### config.mk
export PLATFORM = asap7
export DESIGN_NAME = johnson_seq_ctrl_flat
export DESIGN_NICKNAME = d
export VERILOG_FILES = /design/src/rtl/johnson_seq_ctrl_if.sv /design/src/rtl/johnson_seq_ctrl.sv /design/src/flat_wrapper.sv
export SDC_FILE = /design/constraint.sdc
export NUM_CORES = 1
export LEC_CHECK = 0
export BUFFER_PORTS_ARGS = -buffer_cell BUFx3_ASAP7_75t_R
export CORE_MARGIN = 1
export CORE_UTILIZATION = 45
export CORNER = BC
export DETAILED_ROUTE_END_ITERATION = 16
export HOLD_SLACK_MARGIN = 3.0
export PLACE_DENSITY_LB_ADDON = 0.3
export SETUP_SLACK_MARGIN = 2.0
export SLEW_MARGIN = 5
export SYNTH_ARGS = -nofsm -noshare
export SYNTH_HDL_FRONTEND = slang
export SYNTH_SLANG_ARGS = --single-unit
### constraint.sdc
# times in ps, capacitances in fF
create_clock -name CLK1 -period 335 [get_ports CLK1]
set_input_delay 16.75 -clock CLK1 [delete_from_list [all_inputs] [get_ports CLK1]]
set_output_delay 16.75 -clock CLK1 [all_outputs]
set_load 1 [all_outputs]
### src/rtl/johnson_seq_ctrl_if.sv
// Command and status bundle for the Johnson-counter run controller.
// The master side issues run commands; the slave side owns the counter and reports status.
interface johnson_seq_ctrl_if #(
   parameter int N     = 4,
   parameter int CNT_W = 8
);
   localparam int PW = $clog2(2 * N);

   logic             start;
   logic             stop;
   logic             step;
   logic             load;
   logic [N-1:0]     load_val;
   logic [CNT_W-1:0] num_laps;
   logic [N-1:0]     Q;
   logic [PW-1:0]    phase_idx;
   logic [2*N-1:0]   phase_oh;
   logic [CNT_W-1:0] laps;
   logic             busy;
   logic             done;
   logic             err;

   modport master (
      output start, stop, step, load, load_val, num_laps,
      input  Q, phase_idx, phase_oh, laps, busy, done, err
   );

   modport slave (
      input  start, stop, step, load, load_val, num_laps,
      output Q, phase_idx, phase_oh, laps, busy, done, err
   );
endinterface

### src/rtl/johnson_seq_ctrl.sv
// Run controller for an internal N-bit Johnson counter: lap-counted runs with pause,
// single-step, abort and preload, plus phase index / one-hot phase decode.
module johnson_seq_ctrl #(
   parameter int N     = 4,
   parameter int CNT_W = 8
) (
   input logic               CLK1,
   input logic               reset,
   johnson_seq_ctrl_if.slave bus
);
   localparam int PW = $clog2(2 * N);
   localparam logic [N-1:0] LAP_LAST = {1'b1, {(N-1){1'b0}}};

   typedef enum logic [1:0] {
      ST_IDLE  = 2'd0,
      ST_RUN   = 2'd1,
      ST_PAUSE = 2'd2
   } state_t;

   state_t           state_q, state_d;
   logic [N-1:0]     cnt_q, cnt_d;
   logic [CNT_W-1:0] laps_q, laps_d;
   logic [CNT_W-1:0] target_q, target_d;
   logic             busy_q, busy_d;
   logic             done_q, done_d;
   logic             err_q, err_d;
   logic             adv_w;
   logic [CNT_W-1:0] laps_inc_w;
   logic [PW-1:0]    phase_idx_w;
   logic [2*N-1:0]   phase_oh_w;

   // A code is a legal Johnson state when adjacent bits differ at most once.
   function automatic logic is_johnson(input logic [N-1:0] q);
      int edges;
      edges = 0;
      for (int i = 0; i < N - 1; i++) begin
         if (q[i] != q[i+1]) begin
            edges = edges + 1;
         end else begin
            edges = edges + 0;
         end
      end
      return (edges <= 1);
   endfunction

   function automatic logic [PW-1:0] phase_of(input logic [N-1:0] q);
      int ones;
      ones = 0;
      for (int i = 0; i < N; i++) begin
         ones = ones + int'(q[i]);
      end
      if (q[N-1]) begin
         return PW'(2 * N - ones);
      end else begin
         return PW'(ones);
      end
   endfunction

   assign laps_inc_w = laps_q + CNT_W'(1'b1);

   // Command decode, counter advance and lap/completion bookkeeping.
   always_comb begin
      state_d  = state_q;
      cnt_d    = cnt_q;
      laps_d   = laps_q;
      target_d = target_q;
      busy_d   = busy_q;
      done_d   = 1'b0;
      err_d    = 1'b0;
      adv_w    = 1'b0;

      case (state_q)
         ST_IDLE: begin
            if (bus.start) begin
               target_d = bus.num_laps;
               laps_d   = '0;
               busy_d   = 1'b1;
               state_d  = ST_RUN;
            end else if (bus.load) begin
               if (is_johnson(bus.load_val)) begin
                  cnt_d = bus.load_val;
               end else begin
                  cnt_d = '0;
                  err_d = 1'b1;
               end
            end else begin
               state_d = ST_IDLE;
            end
         end
         ST_RUN: begin
            if (bus.stop) begin
               state_d = ST_PAUSE;
            end else begin
               adv_w = 1'b1;
            end
         end
         ST_PAUSE: begin
            if (bus.stop) begin
               state_d = ST_IDLE;
               cnt_d   = '0;
               laps_d  = '0;
               busy_d  = 1'b0;
            end else if (bus.start) begin
               state_d = ST_RUN;
            end else if (bus.step) begin
               adv_w = 1'b1;
            end else begin
               state_d = ST_PAUSE;
            end
         end
         default: begin
            state_d = ST_IDLE;
            cnt_d   = '0;
            laps_d  = '0;
            busy_d  = 1'b0;
         end
      endcase

      // Leaving the last state of a lap wraps Q to zero and closes the lap.
      if (adv_w) begin
         cnt_d = {cnt_q[N-2:0], ~cnt_q[N-1]};
         if (cnt_q == LAP_LAST) begin
            if ((target_q != '0) && (laps_inc_w == target_q)) begin
               laps_d  = target_q;
               state_d = ST_IDLE;
               busy_d  = 1'b0;
               done_d  = 1'b1;
            end else begin
               laps_d = laps_inc_w;
            end
         end else begin
            laps_d = laps_q;
         end
      end else begin
         cnt_d = cnt_d;
      end
   end

   // State and status registers with synchronous reset.
   always_ff @(posedge CLK1) begin
      if (reset) begin
         state_q  <= ST_IDLE;
         cnt_q    <= '0;
         laps_q   <= '0;
         target_q <= '0;
         busy_q   <= 1'b0;
         done_q   <= 1'b0;
         err_q    <= 1'b0;
      end else begin
         state_q  <= state_d;
         cnt_q    <= cnt_d;
         laps_q   <= laps_d;
         target_q <= target_d;
         busy_q   <= busy_d;
         done_q   <= done_d;
         err_q    <= err_d;
      end
   end

   // Phase decode straight from the counter register.
   always_comb begin
      phase_idx_w             = phase_of(cnt_q);
      phase_oh_w              = '0;
      phase_oh_w[phase_idx_w] = 1'b1;
   end

   assign bus.Q         = cnt_q;
   assign bus.phase_idx = phase_idx_w;
   assign bus.phase_oh  = phase_oh_w;
   assign bus.laps      = laps_q;
   assign bus.busy      = busy_q;
   assign bus.done      = done_q;
   assign bus.err       = err_q;
endmodule

### src/flat_wrapper.sv
// flat-port wrapper written by rule: the top's interface ports become plain ports
module johnson_seq_ctrl_flat 
#(
   parameter int N     = 4,
   parameter int CNT_W = 8
)
  (CLK1, reset, bus_start, bus_stop, bus_step, bus_load, bus_load_val, bus_num_laps, bus_Q, bus_phase_idx, bus_phase_oh, bus_laps, bus_busy, bus_done, bus_err);
  johnson_seq_ctrl_if #(.N(N), .CNT_W(CNT_W)) bus_i ();
  input logic CLK1;
  input logic reset;
  input wire logic [$bits(bus_i.start)-1:0] bus_start;
  input wire logic [$bits(bus_i.stop)-1:0] bus_stop;
  input wire logic [$bits(bus_i.step)-1:0] bus_step;
  input wire logic [$bits(bus_i.load)-1:0] bus_load;
  input wire logic [$bits(bus_i.load_val)-1:0] bus_load_val;
  input wire logic [$bits(bus_i.num_laps)-1:0] bus_num_laps;
  output wire logic [$bits(bus_i.Q)-1:0] bus_Q;
  output wire logic [$bits(bus_i.phase_idx)-1:0] bus_phase_idx;
  output wire logic [$bits(bus_i.phase_oh)-1:0] bus_phase_oh;
  output wire logic [$bits(bus_i.laps)-1:0] bus_laps;
  output wire logic [$bits(bus_i.busy)-1:0] bus_busy;
  output wire logic [$bits(bus_i.done)-1:0] bus_done;
  output wire logic [$bits(bus_i.err)-1:0] bus_err;
  assign bus_i.start = bus_start;
  assign bus_i.stop = bus_stop;
  assign bus_i.step = bus_step;
  assign bus_i.load = bus_load;
  assign bus_i.load_val = bus_load_val;
  assign bus_i.num_laps = bus_num_laps;
  assign bus_Q = bus_i.Q;
  assign bus_phase_idx = bus_i.phase_idx;
  assign bus_phase_oh = bus_i.phase_oh;
  assign bus_laps = bus_i.laps;
  assign bus_busy = bus_i.busy;
  assign bus_done = bus_i.done;
  assign bus_err = bus_i.err;
  johnson_seq_ctrl #(.N(N), .CNT_W(CNT_W)) u_core (.CLK1(CLK1), .reset(reset), .bus(bus_i));
endmodule
# ---- Word-level counts from Yosys, hierarchy flattened
# Index checks and enable logic that the tools add are counted.
dict set report totals {
  ff_bits 25
  latchBits 0
  mem_bits_rw 0
  mem_bits_ro 0
  in_bits 18
  output_inout_bits 26
  word_cells 94
  memories 0
}
dict set report op_classes {
  n_addsub 7
  multipliers 0
  n_div 0
  order_cmp 3
  n_eq_ne 13
  shifts 0
  muxes 50
  n_bitwise 5
  reduce_logical 9
}
# operator n
set ops {}
lappend ops {{$mux W32} 11}
lappend ops {{$add A32 B2 Y32 const B} 2}
lappend ops {{$mux W8} 5}
lappend ops {{$le A32 B2 Y1 const B} 1}
lappend ops {{$pmux W8 S3} 1}
lappend ops {{$mux W4} 5}
lappend ops {{$mux W2} 9}
lappend ops {{$mux W1} 13}
lappend ops {{$ne A3 B2 Y1 const B} 4}
lappend ops {{$pmux W4 S3} 1}
lappend ops {{$add A8 B1 Y8 const B} 1}
lappend ops {{$eq A8 B8 Y1} 1}
lappend ops {{$reduce_and A4 Y1} 2}
lappend ops {{$reduce_bool A8 Y1} 1}
lappend ops {{$add A3 B2 Y3} 2}
lappend ops {{$pmux W2 S3} 1}
lappend ops {{$not A1 Y1} 5}
lappend ops {{$eq A4 B4 Y1 const B} 1}
lappend ops {{$lt A3 B4 Y1 const B} 1}
lappend ops {{$reduce_or A4 Y1} 1}
lappend ops {{$demux W1 S3} 1}
lappend ops {{$ge A3 B1 Y1 const B} 1}
lappend ops {{$mux W3} 1}
lappend ops {{$ne A1 B1 Y1} 3}
lappend ops {{other kinds (12)} 13}

# ---- Depth between registers and ports, before layout
dict set report depth {
  word_depth 21
  mapped_depth 9
  ltp_nobuf 8
}

# ---- Least setup slack after synthesis
# No wires, ideal clock.
dict set report synth_path {
  path_type {reg2reg}
  start {register u_core.cnt_q[1], in the netlist u_core.bus.Q[1]}
  end {register u_core.laps_q[7], in the netlist u_core.bus.laps[7]}
  setup_ps 14.1
  arrival_time_ps 279.0
  required_ps 320.9
  setup_slack_ps 41.9
  stages_incl_launch_ff 10
  path_buffers 1
  synth_period_minus_slack_ps 293.1
  path_cell_list {DFFHQNx1 INVx1 FAx1 AND2x2 AND5x1 OR4x1 BUFx3 NAND2x1 OR3x4 AOI21x1}
}
dict set report synth_between {
  elab_chain_len 3
}
# element line
set synth_rtl {}
lappend synth_rtl {{start, declared} johnson_seq_ctrl.sv:21} ;# logic [N-1:0] cnt_q, cnt_d;
lappend synth_rtl {{start signal, assigned} johnson_seq_ctrl.sv:151} ;# cnt_q <= cnt_d;
lappend synth_rtl {{$eq A4 B4 Y1} johnson_seq_ctrl.sv:122} ;# if (cnt_q == LAP_LAST) begin
lappend synth_rtl {{$ne A2 B2 Y1 (no source line)} --}
lappend synth_rtl {{$reduce_and A4 Y1 (no source line)} --}
lappend synth_rtl {{end signal, assigned} johnson_seq_ctrl.sv:152} ;# laps_q <= laps_d;
lappend synth_rtl {{end, declared} johnson_seq_ctrl.sv:22} ;# logic [CNT_W-1:0] laps_q, laps_d;
# Every way passes these cells.
# A chain may end at the register's enable or synchronous reset.

# ---- Worst setup path in the final report
# Ends and elaborated chain as after synthesis.

==> run metrics <==
Worst Hold Depth=3; Root Driver=BUFx2; Worst-Margin Slew=95.1 ps; sw power=92.9 µW; Fill cells=300; gpl congestion=0.503; fmax=3720 MHz; Total GRT Usage=0.0705; Setup crit end kind=register; clk slew on worst S/H paths=31 ps; WL final=493 µm; crit path max fanout=7; vias in the first global route=1824; Net Sw Frac=0.318; core area=53.5 µm²; Ys Warns=1; die outline height=9.38 µm; DRC Markers=0; Worst Hold Class=in2reg; TritonCTS buffer count=3; Synth Instances=206; global-route wire length before repair=817 µm; Netlist Area Pre-Place=24.5 µm²; post-route minimum period=269 ps; Final ANT Viol Nets=0; Post-CTS Setup Inserts=0; register area share after synthesis=0.298; endpoints failing setup=0; Critical Path Start Type=register; reg-to-reg endpoint=u_core.bus.laps[7]; worst r2r path cells=8; residual overflow from global routing=0; # IOs=44; clock sink count=25; largest net degree at the start of global routing=18; final instance area=30.0 µm²; Design Power=292 µW; die span in x=9.38 µm; num rows=27; worst path required time=363 ps; CTS tree=built; post-DP HPWL=374 µm; Yosys reg bits=25; Hold Violations, Final=0; diodes inserted=0; clock group share of total power=0.176; Yosys top cell by area=DFFHQNx1; Hold Buf Count CTS=12; internal power=199 µW; Vias=1995; critical path class=reg2reg; max-slew violation count=0; drt via density=6.48; RSZ-0062 raised after global routing=no; Post-Layout Cell Count=308; H-tree levels=1; IO buf count=43; Relative slew margins=0.703; Final period util=0.802; initial drt markers=59; min-delay src=bus_load_val[0]; P per Cell Area=9730 nW/µm²; share of post-route cells with drive strength above 1=0.390; worst skew pair latency=38 ps; hold-critical path endpoint=u_core.bus.Q[0]; WL per Instance=1.60 µm; Pre-antenna DRT Iters=3; worst vdd ir=0.00175 V; Seq pwr share=0.450; number of max-cap violations=0; starting density of the core=0.457; Die Area=87.9 µm²; synth top area cells=DFFHQNx1 30%, NAND2x1 7.5%, AND3x1 6.1%, OA211x2 5.7%, INVx1 5.2%; placed inst area=28.9 µm²; outcome=complete, no violations; buffer depth of the longest clock path=2; post-synth top area share=0.298; Syn Area/Cell=0.119 µm²; setup slack, reg-to-reg=66 ps; Leak=19.2 nW; worst r2r src=u_core.bus.Q[1]; Synth cell types=33; Clock Skew=3.68 ps; placed instance count=292; Comb pwr share=0.374; Nets=274; setup TNS=0 ps; syn nets=225; area growth from synthesis to layout=22.6%; Critical Path AT=296 ps; post-CTS sizing=0
-- layer usage --
layer / global-route usage / wire length, µm / share of wire
M2: 0.162 / 197 / 0.40
M3: 0.133 / 225 / 0.46
M4: 0.0202 / 44 / 0.089
M5: 0.0284 / 26 / 0.053
M6: 0 / 0 / 0
M7: 0 / 0 / 0
-- placed cells by master (no fill, tap or decap) --
cell type  count
AND2x2         4
NOR2x1         8
AOI211x1       2
AO221x1        3
NAND2x1       21
BUFx3         45
FAx1           1
OA211x2       12
OAI21x1        3
OR5x1          1
NOR3x1         1
DFFHQNx1      25
XOR2x2         6
AND5x1         2
OR3x1          6
AND3x1        17
OR3x2          1
OA21x2         4
BUFx2         16
AO21x1        12
AO32x1         2
OAI22x1        1
AND4x1         4
XNOR2x1        1
OR2x2          4
AOI21x1        7
INVx1         29
OR3x4          1
OR4x1          8
AO21x2         1
XNOR2x2        5
AO22x1         1
-- state kept, by name, indices dropped and copies added, names as in the netlist --
name / cells
u_core.bus.laps: 8
u_core.target_q: 8
u_core.bus.Q: 4
u_core.state_q: 2
u_core.bus.busy: 1
u_core.bus.done: 1
u_core.bus.err: 1
-- per-stage QoR --
| step | utilization | setup WS (ps) | hold slack (ps) |
|---|---|---|---|
| 4_1_cts | 0.561 | 66.5 | 5.26 |
| 3_5_place_dp | 0.539 | 67.0 | 32.9 |
| 5_1_grt | 0.561 | 57.5 | 4.43 |
| 3_3_place_gp | 0.539 | 70.4 | 32.5 |
| 2_1_floorplan | - | 41.9 | 27.8 |
| 6_report | 0.561 | 66.5 | 5.73 |
-- cell usage after synthesis --
library cell   n
AOI211x1       2
OA211x2       12
BUFx2          8
OR4x1          8
BUFx3          3
OR3x4          1
OA21x2         4
AO32x1         2
AND5x1         2
AOI21x1        7
AO221x1        3
AND3x1        17
OR5x1          1
AND2x2         4
XNOR2x1        1
OR3x1          6
XNOR2x2        5
OR2x2          4
AO21x2         1
AO21x1        12
OR3x2          1
DFFHQNx1      25
NOR2x1         8
XOR2x2         6
OAI21x1        3
AND4x1         4
NOR3x1         1
NAND2x1       21
INVx1         29
AO22x1         1
FAx1           1
OAI22x1        1
BUFx6f         2
-- kinds of logic (layout without fill, tap and decap cells) --
group	count (synthesis)	count (layout)	synth area share
and+or+nand+nor	78	78	0.295
AOI/OAI and AO/OA	48	48	0.222
buffers and inverters	42	90	0.0983
DFF	25	25	0.298
xor gates and xnor gates	12	12	0.0792
adders and majority gates	1	1	0.00834
-- worst max path at each step --
stage                               start  slack, ps                  to  cells after the start
after floorplan           u_core.bus.Q[1]         42  u_core.bus.laps[7]                      9
after global placement    u_core.bus.Q[1]         70  u_core.bus.laps[0]                      9
after detailed placement  u_core.bus.Q[1]         67  u_core.bus.laps[0]                      9
after CTS                 u_core.bus.Q[1]         66  u_core.bus.laps[7]                      8
after global routing      u_core.bus.Q[1]         57  u_core.bus.laps[0]                      9
final                     u_core.bus.Q[1]         66  u_core.bus.laps[7]                      8
-- critical path, stage by stage, from the launching register on --
cell      delay (ps)
DFFHQNx1          44
INVx1             18
FAx1              62
AND2x2            21
AND5x1            30
OR4x1             16
NAND2x1           19
OR3x4             39
AOI21x1            9
-- power groups by stage --
stage               registers, mW  clock network [mW]  logic [mW]
global placement            0.136                   0       0.106
finish                      0.131              0.0514       0.109
floorplan                   0.132                   0      0.0791
global route                0.132              0.0542       0.114
CTS                         0.131              0.0514       0.110
detailed placement          0.136                   0       0.106
-- area by class of cell --
| cell class | instances | area (µm²) | area share |
|---|---|---|---|
| Inverter | 29 | 1.27 | 0.0423 |
| Timing Repair Buffer | 57 | 4.81 | 0.160 |
| Clock buffer | 4 | 0.292 | 0.00971 |
| Tap cell | 54 | 1.57 | 0.0525 |
| Sequential cell | 25 | 7.29 | 0.243 |
| Multi-Input combinational cell | 139 | 14.8 | 0.492 |
(Power assumes the default switching activity.)
